File: config.mk
export PLATFORM = asap7
export DESIGN_NAME = idct_2d_rowcol_ctrl
export DESIGN_NICKNAME = d
export VERILOG_FILES = /design/src/rtl/idct_2d_rowcol_ctrl.sv
export SDC_FILE = /design/constraint.sdc
export NUM_CORES = 1
export LEC_CHECK = 0
export ABC_AREA = 1
export ABC_CLOCK_PERIOD_IN_PS = 480
export BUFFER_PORTS_ARGS = -buffer_cell BUFx4_ASAP7_75t_R
export CORE_MARGIN = 1
export CORE_UTILIZATION = 65
export CORNER = BC
export CTS_CLUSTER_SIZE = 8
export DETAILED_ROUTE_END_ITERATION = 16
export PLACE_DENSITY = 0.95
export SETUP_SLACK_MARGIN = 10.0
export SYNTH_ARGS = -nofsm -noshare
export SYNTH_HDL_FRONTEND = slang
export SYNTH_SLANG_ARGS = --single-unit
File: constraint.sdc
# times in ps, capacitances in fF
create_clock -name clk -period 480 [get_ports clk]
set_input_delay 120 -clock clk [delete_from_list [all_inputs] [get_ports clk]]
set_output_delay 120 -clock clk [all_outputs]
set_load 2 [all_outputs]
File: src/rtl/idct_2d_rowcol_ctrl.sv
// idct_2d_rowcol_ctrl
//
// Row/column sequencer for an 8x8 2D inverse DCT built around a single
// external combinational 1D IDCT core. Eight input rows go through the core
// one at a time. Each row result is written transposed into an 8x8 buffer.
// The eight buffer columns then go back through the same core and are
// presented downstream, one column per beat.
//
// Ports
//   clk        : sole clock, rising edge
//   rst_n      : synchronous active-low reset (control state only)
//   in_valid   : input row valid
//   in_ready   : block accepts an input row (high only in the row pass)
//   in_data    : one coefficient row, element 0 in the MSBs
//   core_in    : to 1D core; in_data in the row pass, a sign-extended
//                buffer column in the column pass
//   core_out   : from 1D core, element 0 in the MSBs
//   out_valid  : output column valid (high only in the column pass)
//   out_ready  : downstream accepts the column
//   out_data   : 2D result column out_idx (core_out pass-through)
//   out_idx    : column index 0..7
//   out_last   : high with column 7
//   busy       : a block is partially received or being emitted
module idct_2d_rowcol_ctrl #(
  parameter int IN_W  = 12,
  parameter int OUT_W = 11
) (
  input  logic                clk,
  input  logic                rst_n,
  input  logic                in_valid,
  output logic                in_ready,
  input  logic [8*IN_W-1:0]   in_data,
  output logic [8*IN_W-1:0]   core_in,
  input  logic [8*OUT_W-1:0]  core_out,
  output logic                out_valid,
  input  logic                out_ready,
  output logic [8*OUT_W-1:0]  out_data,
  output logic [2:0]          out_idx,
  output logic                out_last,
  output logic                busy
);

  typedef enum logic [0:0] {
    ST_ROW = 1'b0,
    ST_COL = 1'b1
  } state_t;

  state_t     state_q, state_d;
  logic [2:0] row_cnt_q, row_cnt_d;
  logic [2:0] col_cnt_q, col_cnt_d;
  logic       in_ready_q;
  logic       out_valid_q;
  logic       out_last_q;
  logic       busy_q;
  logic       in_fire;
  logic       out_fire;

  // Transpose buffer: tbuf_q[k][r] holds element k of row-pass result r,
  // so tbuf_q[c] is directly column c of the intermediate matrix.
  logic signed [OUT_W-1:0] tbuf_q [8][8];

  // Widening into the core is pure sign extension; the core owns all
  // scaling and truncation.
  function automatic logic signed [IN_W-1:0] sext(input logic signed [OUT_W-1:0] v);
    return IN_W'(v);
  endfunction

  assign in_fire  = in_valid && in_ready_q;
  assign out_fire = out_valid_q && out_ready;

  // Next-state logic for the pass sequencer
  always_comb begin
    state_d   = state_q;
    row_cnt_d = row_cnt_q;
    col_cnt_d = col_cnt_q;
    case (state_q)
      ST_ROW: begin
        if (in_fire) begin
          if (row_cnt_q == 3'd7) begin
            state_d   = ST_COL;
            row_cnt_d = 3'd0;
            col_cnt_d = 3'd0;
          end else begin
            row_cnt_d = row_cnt_q + 3'd1;
          end
        end
      end
      ST_COL: begin
        if (out_fire) begin
          if (col_cnt_q == 3'd7) begin
            state_d   = ST_ROW;
            col_cnt_d = 3'd0;
          end else begin
            col_cnt_d = col_cnt_q + 3'd1;
          end
        end
      end
      default: state_d = ST_ROW;
    endcase
  end

  // Control registers; handshake flags are registered from the next state
  // so neither ready nor valid has a path from any input.
  always_ff @(posedge clk) begin
    if (!rst_n) begin
      state_q     <= ST_ROW;
      row_cnt_q   <= 3'd0;
      col_cnt_q   <= 3'd0;
      in_ready_q  <= 1'b1;
      out_valid_q <= 1'b0;
      out_last_q  <= 1'b0;
      busy_q      <= 1'b0;
    end else begin
      state_q     <= state_d;
      row_cnt_q   <= row_cnt_d;
      col_cnt_q   <= col_cnt_d;
      in_ready_q  <= (state_d == ST_ROW);
      out_valid_q <= (state_d == ST_COL);
      out_last_q  <= (state_d == ST_COL) && (col_cnt_d == 3'd7);
      busy_q      <= (state_d != ST_ROW) || (row_cnt_d != 3'd0);
    end
  end

  // Buffer write: data only, never reset. Only accepted row beats write it,
  // so it holds still for the whole column pass.
  always_ff @(posedge clk) begin
    if (in_fire) begin
      for (int k = 0; k < 8; k++) begin
        tbuf_q[k][row_cnt_q] <= core_out[OUT_W*(7-k) +: OUT_W];
      end
    end
  end

  // Core input mux: depends only on state, buffer and col_cnt in the column
  // pass, which keeps out_data stable under backpressure.
  always_comb begin
    core_in = in_data;
    if (state_q == ST_COL) begin
      for (int r = 0; r < 8; r++) begin
        core_in[IN_W*(7-r) +: IN_W] = sext(tbuf_q[col_cnt_q][r]);
      end
    end
  end

  assign in_ready  = in_ready_q;
  assign out_valid = out_valid_q;
  assign out_last  = out_last_q;
  assign out_idx   = col_cnt_q;
  assign out_data  = core_out;
  assign busy      = busy_q;

endmodule

==> impl_metrics.ini, run 1 <==
[outcome]
run_status = complete, no violations

[worst_setup_path]
r2r-start = row_cnt_q[0]
worst-endpoint-arrival_ps = 353
critPathMostFrequentCell = OAI21x1_ASAP7_75t_R
required_ps = 360
critical-path-slowest-cell = DFFHQNx3_ASAP7_75t_R
critPathMaxFanout = 129
rrSetupSlack_ps = 201
critPathKind = register to output pin
cp_slowest_stage_delay_ps = 59
worstRegToRegCells = 5
crit_chain = BUFx8, AO21x1, AOI21x1, OAI21x1, OAI21x1, BUFx4
worstSetupStartpointType = register
endpoint_kind = output pin
regToRegEndpoint = tbuf_q[2][11]

[power_and_ir_drop]
power_frac_clock_pct = 39.8
total_switching_power_mw = 1.88
power-per-cell-area_nw_per_um2 = 13200
cellInternalPower_mw = 5.49
power.switching_fraction_pct = 25.5
power.ir.vdd_worst_mv = 5.87
leakage_nw = 373
pwr-share-comb_pct = 17.0
seqPwrFrac_pct = 43.2
finalPower_mw = 7.37

[global_route]
number_of_global_route_vias_before_repair = 32558
grt_start_max_net_pins = 130
gr-total-overflow = 0
grt_first_pass_wirelength_um = 20300
global_route_usage_over_all_layers_pct = 18.7

[detailed_routing]
drc_errors = 0
routed_via_density = 8.53
total_wirelength_um = 14100
first_iter_violations = 806
post_drt_wl_per_cell_um = 3.25
drt_pre_antenna_iters = 6
antenna_violation_net_count_after_detailed_routing = 0
num_vias = 37045

[die]
floorplan.die.height_um = 29.8
fp.coreArea_um2 = 763
floorplan.initialDensity_pct = 65.6
die-area_um2 = 885
dieWidth_um = 29.8
row_count = 102
floorplan.io_pins = 379

[clock_tree]
clk-insertion-delay-late_ps = 82
postCtsSetupBuffers = 0
clk_root_buffer_cell = BUFx8_ASAP7_75t_R
tritoncts = done
htree_num_levels = 3
cts.sinks = 714
clock_slew_seen_by_the_registers_of_the_worst_setup_and_hold_paths_ps = 8
cts.path.max_buffers = 3
tritoncts.num_buffers = 99

[placement]
dpl_cell_area_um2 = 526
place_congestion = 0.617
placement.io_buffers = 378
hpwl_um = 9530

[logic_synthesis]
synth.cell_area_um2 = 501
yosys_warnings = 1
avgSynthCellArea_um2 = 0.129
synth.area.top_cells = DFFHQNx1_ASAP7_75t_R, NAND2x1_ASAP7_75t_R, OA21x2_ASAP7_75t_R
netlist.top_cell.by_area = DFFHQNx1_ASAP7_75t_R
number_of_flip_flops_and_latches_in_the_synthesized_netlist = 714
synth_sequential_area_ratio_pct = 41.6
post-synth-top-area-fraction_pct = 41.6
synth.distinct_cells = 24
synth_nets = 4073
postSynthCellCount = 3885

[sta]
finalHoldViolations = 0
finalClockSkew_ps = 9.65
unrepaired_setup_endpoints_after_global_routing = yes
finalSetupTns_ps = 0
min_period_over_period_pct = 98.5
layout_min_cycle_time_ps = 473
maxSlewHeadroom_pct = 30.8
fmaxAchievable_mhz = 2110
finalMaxSlewViolations = 0
max_slew.worst_pin.slew_ps = 222
setup_viol = 0

[hold_path]
whs_endpoint = tbuf_q[4][62]
hold_class = register to register
timing.hold.worst_path_depth = 2
worst_hold_startpoint = tbuf_q[4][62]

[run]
maxCapViolations = 0

[layout]
final_area_um2 = 560
n_antenna_cell = 0
syn_to_final_growth_pct = 11.8
fin_nets = 4259
post_route_cells_drive_above_1_share_pct = 27.4
fillers = 3143
-- Yosys cell counts --
cell                    n
DFFHQNx1_ASAP7_75t_R  714
INVx2_ASAP7_75t_R       3
NOR2x2_ASAP7_75t_R      2
NOR3x1_ASAP7_75t_R     16
AO21x1_ASAP7_75t_R    483
BUFx5_ASAP7_75t_R       2
BUFx3_ASAP7_75t_R      77
INVx3_ASAP7_75t_R       1
NOR2x1_ASAP7_75t_R    393
BUFx6f_ASAP7_75t_R     14
OA21x2_ASAP7_75t_R    471
BUFx4_ASAP7_75t_R       3
AND2x2_ASAP7_75t_R     38
BUFx2_ASAP7_75t_R     272
AOI21x1_ASAP7_75t_R   206
AND3x1_ASAP7_75t_R      8
INVx1_ASAP7_75t_R     217
NAND2x2_ASAP7_75t_R     7
NAND2x1_ASAP7_75t_R   573
OAI21x1_ASAP7_75t_R   335
NAND3x1_ASAP7_75t_R     1
XOR2x2_ASAP7_75t_R      1
BUFx4f_ASAP7_75t_R     14
AOI211x1_ASAP7_75t_R   34
-- timing repair --
action	4_1_cts	5_1_grt
endpoints found under the setup margin	78	65
gates resized for setup	4	2
pin swaps	0	0
hold buffers	0	0
-- cells in the final DEF (no fill, tap or decap), types with 8 or more instances in the layout --
cell                  synthesis  layout
BUFx6f_ASAP7_75t_R           14      35
AOI211x1_ASAP7_75t_R         34      34
NAND2x1_ASAP7_75t_R         573     571
OA21x2_ASAP7_75t_R          471     471
AND2x2_ASAP7_75t_R           38      38
AND3x1_ASAP7_75t_R            8       8
BUFx4_ASAP7_75t_R             3     378
BUFx3_ASAP7_75t_R            77      53
NOR3x1_ASAP7_75t_R           16      16
AOI21x1_ASAP7_75t_R         206     206
NOR2x1_ASAP7_75t_R          393     390
NAND2x2_ASAP7_75t_R           7       9
BUFx8_ASAP7_75t_R             0      10
OAI21x1_ASAP7_75t_R         335     335
BUFx16f_ASAP7_75t_R           0      93
INVx1_ASAP7_75t_R           217     215
AO21x1_ASAP7_75t_R          483     483
BUFx2_ASAP7_75t_R           272      12
DFFHQNx1_ASAP7_75t_R        714     711
-- power groups by stage --
stage	Sequential, mW	Clock (mW)	Combinational, mW
finish	3.19	2.93	1.26
global route	3.20	2.99	1.29
CTS	3.18	2.91	1.24
detailed placement	3.23	0	1.23
global placement	3.22	0	1.21
floorplan	3.20	0	0.988
-- final cells by class --
| cell class | count | area (um2) | area share [%] |
|---|---|---|---|
| clock inverters | 5 | 1.21 | 0.216 |
| flip-flops and latches | 714 | 208 | 37.2 |
| well taps | 256 | 7.46 | 1.33 |
| repair buffers | 467 | 48.5 | 8.66 |
| multi-input cells | 2568 | 252 | 45.1 |
| inverters | 221 | 9.87 | 1.76 |
| clock buffers | 114 | 32.3 | 5.76 |
-- routing by layer --
layer	vias to the layer above	wire length (um)	track usage, %
M3	3781	6610	37.0
M5	10	520	4.30
M6	0	8	0
M4	484	2820	8.63
M1	13028	-	-
M7	-	0	0
M2	19742	4160	41.8
-- worst max-delay path, delay by kind of cell, from the launching register on --
| kind | cells | cell delay (ps) |
|---|---|---|
| AOI/OAI and AO/OA | 4 | 86 |
| buffers and inverters | 2 | 66 |
| DFF | 1 | 59 |
-- worst max path at each step --
stage,start,endpoint,cells after the start
2_1_floorplan,out_idx[1],core_in[85],8
3_3_place_gp,out_idx[1],core_in[16],9
3_5_place_dp,out_idx[1],core_in[72],9
4_1_cts,out_idx[1],core_in[17],9
5_1_grt,out_idx[1],core_in[60],8
6_report,out_idx[0],core_in[42],6
-- per-stage QoR --
step | hold slack, ps | instances | utilization [%] | setup slack, ps
2_1_floorplan | 43.3 | 3885 | - | 187
3_3_place_gp | 44.0 | 4226 | 69.0 | 80.4
3_5_place_dp | 44.0 | 4226 | 69.0 | 80.1
4_1_cts | 44.7 | 4345 | 73.4 | 15.3
5_1_grt | 45.3 | 4345 | 73.4 | 9.07
6_report | 44.6 | 4345 | 73.4 | 7.00
-- flip-flops by register name, indices dropped and copies added, names as in the netlist --
name,count
out_last,1
out_valid,1
busy,1
row_cnt_q,3
out_idx,3
tbuf_q,704
in_ready,1
-- cell families (layout without fill, tap and decap cells) --
family	after synthesis	count (layout)	synth area share [%]
flops	714	714	41.6
compound gates	1529	1529	31.8
buf+inv	603	807	8.09
xor+xnor	1	1	0.0320
simple gates	1038	1038	18.5
No activity file was read; power rests on OpenSTA's default activity.
==> run 2: changes to the inputs <==
--- a/config.mk
+++ b/config.mk
@@ -6,14 +6,16 @@
 export NUM_CORES = 1
 export LEC_CHECK = 0
 export ABC_AREA = 1
-export ABC_CLOCK_PERIOD_IN_PS = 480
+export ABC_CLOCK_PERIOD_IN_PS = 590
 export BUFFER_PORTS_ARGS = -buffer_cell BUFx4_ASAP7_75t_R
+export CAP_MARGIN = 20
 export CORE_MARGIN = 1
 export CORE_UTILIZATION = 65
 export CORNER = BC
 export CTS_CLUSTER_SIZE = 8
 export DETAILED_ROUTE_END_ITERATION = 16
 export PLACE_DENSITY = 0.95
+export RECOVER_POWER = 100
 export SETUP_SLACK_MARGIN = 10.0
 export SYNTH_ARGS = -nofsm -noshare
 export SYNTH_HDL_FRONTEND = slang
==> constraint.sdc (replaced) <==
# times in ps, capacitances in fF
create_clock -name clk -period 590 [get_ports clk]
set_input_delay 147.5 -clock clk [delete_from_list [all_inputs] [get_ports clk]]
set_output_delay 147.5 -clock clk [all_outputs]
set_load 2 [all_outputs]
==> impl_metrics.ini, run 2 (synthesis gave the netlist of run 1 again) <==
[outcome]
run_status = finished, violations left
failed_checks = capacitance limit, slew limit

[power_and_ir_drop]
power.switching_fraction_pct = 25.6
total_switching_power_mw = 1.53
seqPwrFrac_pct = 43.5
pwr-share-comb_pct = 17.1
power-per-cell-area_nw_per_um2 = 10800
leakage_nw = 361
cellInternalPower_mw = 4.43
power.ir.vdd_worst_mv = 5.53
power_frac_clock_pct = 39.4

[die]
floorplan.io_pins = 379
floorplan.initialDensity_pct = 65.6
fp.coreArea_um2 = 763
floorplan.die.height_um = 29.8
dieWidth_um = 29.8
row_count = 102
die-area_um2 = 885

[layout]
fin_nets = 4235
mostFrequentLayoutCell = DFFHQNx1_ASAP7_75t_R
syn_to_final_growth_pct = 10.3
most-common-layout-cells = DFFHQNx1_ASAP7_75t_R, NAND2x1_ASAP7_75t_R, AO21x1_ASAP7_75t_R, OA21x2_ASAP7_75t_R, NOR2x1_ASAP7_75t_R
largest_reg_flops = 704
finish.utilization_pct = 72.4
post_route_cells_drive_above_1_share_pct = 26.6
fillers = 3324
n_antenna_cell = 0
largest-register = tbuf_q

[detailed_routing]
total_wirelength_um = 14100
num_vias = 36988
antenna_violation_net_count_after_detailed_routing = 0
post_drt_wl_per_cell_um = 3.27
first_iter_violations = 880
drt_pre_antenna_iters = 4
routed_via_density = 8.56
drc_errors = 0

[sta]
layout_min_cycle_time_ps = 585
max_slew.worst_pin.slew_ps = 422
fmaxAchievable_mhz = 1710
finalMaxSlewViolations = 126
setup_viol = 0
finalHoldViolations = 0
unrepaired_setup_endpoints_after_global_routing = no
finalClockSkew_ps = 8.84
finalSetupTns_ps = 0
min_period_over_period_pct = 99.2
maxSlewHeadroom_pct = -31.8
hold_ws_ps = 44.6

[clock_tree]
tritoncts = done
count_of_hold_fix_buffers_inserted_at_cts = 0
cts.sinks = 714
tritoncts.num_buffers = 99
clock_slew_seen_by_the_registers_of_the_worst_setup_and_hold_paths_ps = 8
clk-insertion-delay-late_ps = 81
htree_num_levels = 3
postCtsSetupBuffers = 0
clk_root_buffer_cell = BUFx8_ASAP7_75t_R
cts.path.max_buffers = 3
postCtsResizedCells = 0

[worst_setup_path]
rrSetupSlack_ps = 155
critPathKind = register to output pin
r2r-start = in_ready
regToRegEndpoint = tbuf_q[4][19]
endpoint_kind = output pin
worstRegToRegCells = 6
worstSetupStartpointType = register
worst-endpoint-arrival_ps = 438
required_ps = 443
critPathMaxFanout = 89

[global_route]
global_route_usage_over_all_layers_pct = 18.6
number_of_global_route_vias_before_repair = 32351
grt_start_max_net_pins = 97
grt_first_pass_wirelength_um = 20100
gr-total-overflow = 0

[hold_path]
hold_class = register to register
worst_hold_startpoint = tbuf_q[4][39]
timing.hold.worst_path_depth = 2
whs_endpoint = tbuf_q[4][39]

[placement]
place_congestion = 0.625
hpwl_um = 9560
placement.io_buffers = 378

[run]
maxCapViolations = 1
[run 2: cell count changes in the layout (fill, tap and decap cells not counted), sizes merged]
| cell | previous run | this run |
|---|---|---|
| BUF | 581 | 553 |
| INV | 224 | 227 |
| CKINVDC | 2 | 1 |
[run 2: power by group through the flow]
stage          logic, mW  clock network, mW  registers [mW]
3_3_place_gp       0.983                  0            2.63
5_1_grt             1.05               2.40            2.60
4_1_cts             1.01               2.33            2.59
6_report            1.02               2.35            2.59
3_5_place_dp       0.998                  0            2.63
2_1_floorplan      0.804                  0            2.60
[run 2: worst max path at each step]
stage | from | endpoint | slack, ps | depth (start not counted)
CTS | out_idx[1] | core_in[11] | 52 | 8
finish | out_idx[0] | core_in[19] | 5 | 6
global route | out_idx[0] | core_in[14] | 14 | 9
floorplan | out_idx[1] | core_in[85] | 269 | 8
detailed placement | out_idx[1] | core_in[47] | 141 | 8
global placement | out_idx[1] | core_in[47] | 143 | 8
[run 2: per-stage QoR]
stage          std cells  worst slack [ps]  area [um2]  total power [mW]
2_1_floorplan       3885               269         501              3.41
3_3_place_gp        4202               143         524              3.61
3_5_place_dp        4202               141         524              3.63
4_1_cts             4319              52.3         556              5.93
5_1_grt             4319              13.6         552              6.05
6_report            4319              4.60         552              5.96
[run 2: layer usage]
| metal | vias up | track usage [%] | routed length [um] |
|---|---|---|---|
| M5 | 18 | 4.85 | 566 |
| M3 | 3831 | 36.0 | 6530 |
| M6 | 0 | 0 | 14 |
| M1 | 12978 | - | - |
| M7 | - | 0 | 0 |
| M2 | 19718 | 41.9 | 4180 |
| M4 | 443 | 8.94 | 2830 |
[run 2: worst max-delay path, stage by stage, from the launching register on]
cell and delay, ps:
DFFHQNx3_ASAP7_75t_R 82, INVx5_ASAP7_75t_R 31, BUFx6f_ASAP7_75t_R 42, AOI21x1_ASAP7_75t_R 35, OAI21x1_ASAP7_75t_R 26, OAI21x1_ASAP7_75t_R 10
BUFx4_ASAP7_75t_R 22
[run 2: area by class of cell]
cell class | instances | area (um2) | share of cell area (%)
Clock buffer | 110 | 31.5 | 5.70
Inverter | 221 | 9.83 | 1.78
Clock inverter | 7 | 1.21 | 0.219
Timing Repair Buffer | 443 | 42.4 | 7.67
Multi-Input combinational cell | 2568 | 252 | 45.6
Tap cell | 256 | 7.46 | 1.35
Sequential cell | 714 | 208 | 37.7
==> run 3: changes to the inputs <==
--- a/config.mk
+++ b/config.mk
@@ -10,11 +10,11 @@
 export BUFFER_PORTS_ARGS = -buffer_cell BUFx4_ASAP7_75t_R
 export CAP_MARGIN = 20
 export CORE_MARGIN = 1
-export CORE_UTILIZATION = 65
+export CORE_UTILIZATION = 54
 export CORNER = BC
 export CTS_CLUSTER_SIZE = 8
 export DETAILED_ROUTE_END_ITERATION = 16
-export PLACE_DENSITY = 0.95
+export PLACE_DENSITY = 0.82
 export RECOVER_POWER = 100
 export SETUP_SLACK_MARGIN = 10.0
 export SYNTH_ARGS = -nofsm -noshare
==> impl_metrics.ini, run 3 (synthesis gave the netlist of run 1 again) <==
[worst_setup_path]
endpoint_kind = output pin
required_ps = 443
regToRegEndpoint = tbuf_q[6][39]
critPathMaxFanout = 110
critical_path.endpoint = core_in[76]
critPathKind = register to output pin
worstSetupStartpoint = out_idx[0]
worstSetupStartpointType = register
r2r-start = in_ready
worst-endpoint-arrival_ps = 423
worstRegToRegCells = 7
rrSetupSlack_ps = 165

[layout]
most-common-layout-cells = DFFHQNx1_ASAP7_75t_R, NAND2x1_ASAP7_75t_R, AO21x1_ASAP7_75t_R, OA21x2_ASAP7_75t_R, NOR2x1_ASAP7_75t_R
post_route_cells_drive_above_1_share_pct = 26.7
largest_reg_flops = 704
mostFrequentLayoutCell = DFFHQNx1_ASAP7_75t_R
syn_to_final_growth_pct = 10.8
n_antenna_cell = 0
fin_nets = 4239
largest-register = tbuf_q
finish.utilization_pct = 60.3

[outcome]
failed_checks = capacitance limit, slew limit
run_status = finished, violations left

[global_route]
grt_first_pass_wirelength_um = 20200
grt_start_max_net_pins = 111
gr-total-overflow = 0
number_of_global_route_vias_before_repair = 31150
global_route_usage_over_all_layers_pct = 16.1

[sta]
fmaxAchievable_mhz = 1750
finalMaxSlewViolations = 19
finalHoldViolations = 0
unrepaired_setup_endpoints_after_global_routing = no
max_slew.worst_pin.slew_ps = 327
maxSlewHeadroom_pct = -2.09
finalSetupTns_ps = 0
setup_viol = 0
hold_ws_ps = 44.8
post-route-worst-setup-slack_ps = 19.9
layout_min_cycle_time_ps = 570
min_period_over_period_pct = 96.6
finalClockSkew_ps = 11.2

[placement]
placement.io_buffers = 378
pre_cts_ws_ps = 126
hpwl_um = 9910
place_congestion = 0.616

[clock_tree]
count_of_hold_fix_buffers_inserted_at_cts = 0
cts.sinks = 714
postCtsSetupBuffers = 0
clock_slew_seen_by_the_registers_of_the_worst_setup_and_hold_paths_ps = 8
postCtsResizedCells = 0
clk-insertion-delay-late_ps = 84
clk_root_buffer_cell = BUFx8_ASAP7_75t_R
cts.path.max_buffers = 3
tritoncts.num_buffers = 99
tritoncts = done
htree_num_levels = 3

[die]
die-area_um2 = 1050
row_count = 112
floorplan.initialDensity_pct = 54.5
floorplan.die.height_um = 32.5
fp.coreArea_um2 = 919
dieWidth_um = 32.5
floorplan.io_pins = 379

[detailed_routing]
highest_layer = M6
m4RoutedLength_um = 2670
drc_errors = 0
wl_m3_um = 6570
routed_via_density = 8.39
total_wirelength_um = 14400
post_drt_wl_per_cell_um = 3.31
first_iter_violations = 697
num_vias = 36476
drt_pre_antenna_iters = 5
m2_length_um = 4780
antenna_violation_net_count_after_detailed_routing = 0

[hold_path]
hold_class = register to register

[power_and_ir_drop]
finalPower_mw = 5.99
power-per-cell-area_nw_per_um2 = 10800
leakage_nw = 362
power.ir.vdd_worst_mv = 5.76

[run]
maxCapViolations = 2
run 3: worst min path at each step:
| stage | startpoint | end | slack [ps] | cells after the start |
|---|---|---|---|---|
| after floorplan | tbuf_q[4][54] | tbuf_q[4][54] | 43 | 2 |
| after global placement | tbuf_q[1][38] | tbuf_q[1][38] | 44 | 2 |
| after detailed placement | tbuf_q[4][86] | tbuf_q[4][86] | 44 | 2 |
| after CTS | tbuf_q[1][38] | tbuf_q[1][38] | 45 | 2 |
| after global routing | tbuf_q[4][30] | tbuf_q[4][30] | 45 | 2 |
| final | tbuf_q[4][28] | tbuf_q[4][28] | 45 | 2 |
run 3: per-stage QoR:
step | std cells | area, um2
finish | 4348 | 555
global route | 4348 | 555
CTS | 4348 | 559
detailed placement | 4231 | 525
global placement | 4231 | 525
floorplan | 3885 | 501
run 3: layout make-up:
type,count,area [um2]
Clock buffer,110,31.5
Clock inverter,7,2.26
Fill cell,4565,365
Inverter,221,9.86
Multi-Input combinational cell,2568,252
Sequential cell,714,208
Tap cell,281,8.19
Timing Repair Buffer,447,42.8
run 3: power breakdown:
| group | internal, mW | switching (mW) |
|---|---|---|
| sequential | 2.36 | 0.225 |
| clock | 1.53 | 0.855 |
| combinational | 0.551 | 0.457 |
run 3: critical path: stages, from the launching register on:
cell and delay (ps):
DFFHQNx3_ASAP7_75t_R 51, BUFx6f_ASAP7_75t_R 45, NOR2x2_ASAP7_75t_R 70, BUFx2_ASAP7_75t_R 56, AOI21x1_ASAP7_75t_R 20, OAI21x1_ASAP7_75t_R 13
OAI21x1_ASAP7_75t_R 15, OAI21x1_ASAP7_75t_R 9, BUFx4_ASAP7_75t_R 21
run 3: layer usage:
metal	vias up	GRT usage (%)
M5	8	2.83
M4	353	7.04
M3	3230	30.6
M1	12986	-
M2	19899	38.5
M7	-	0
M6	0	0
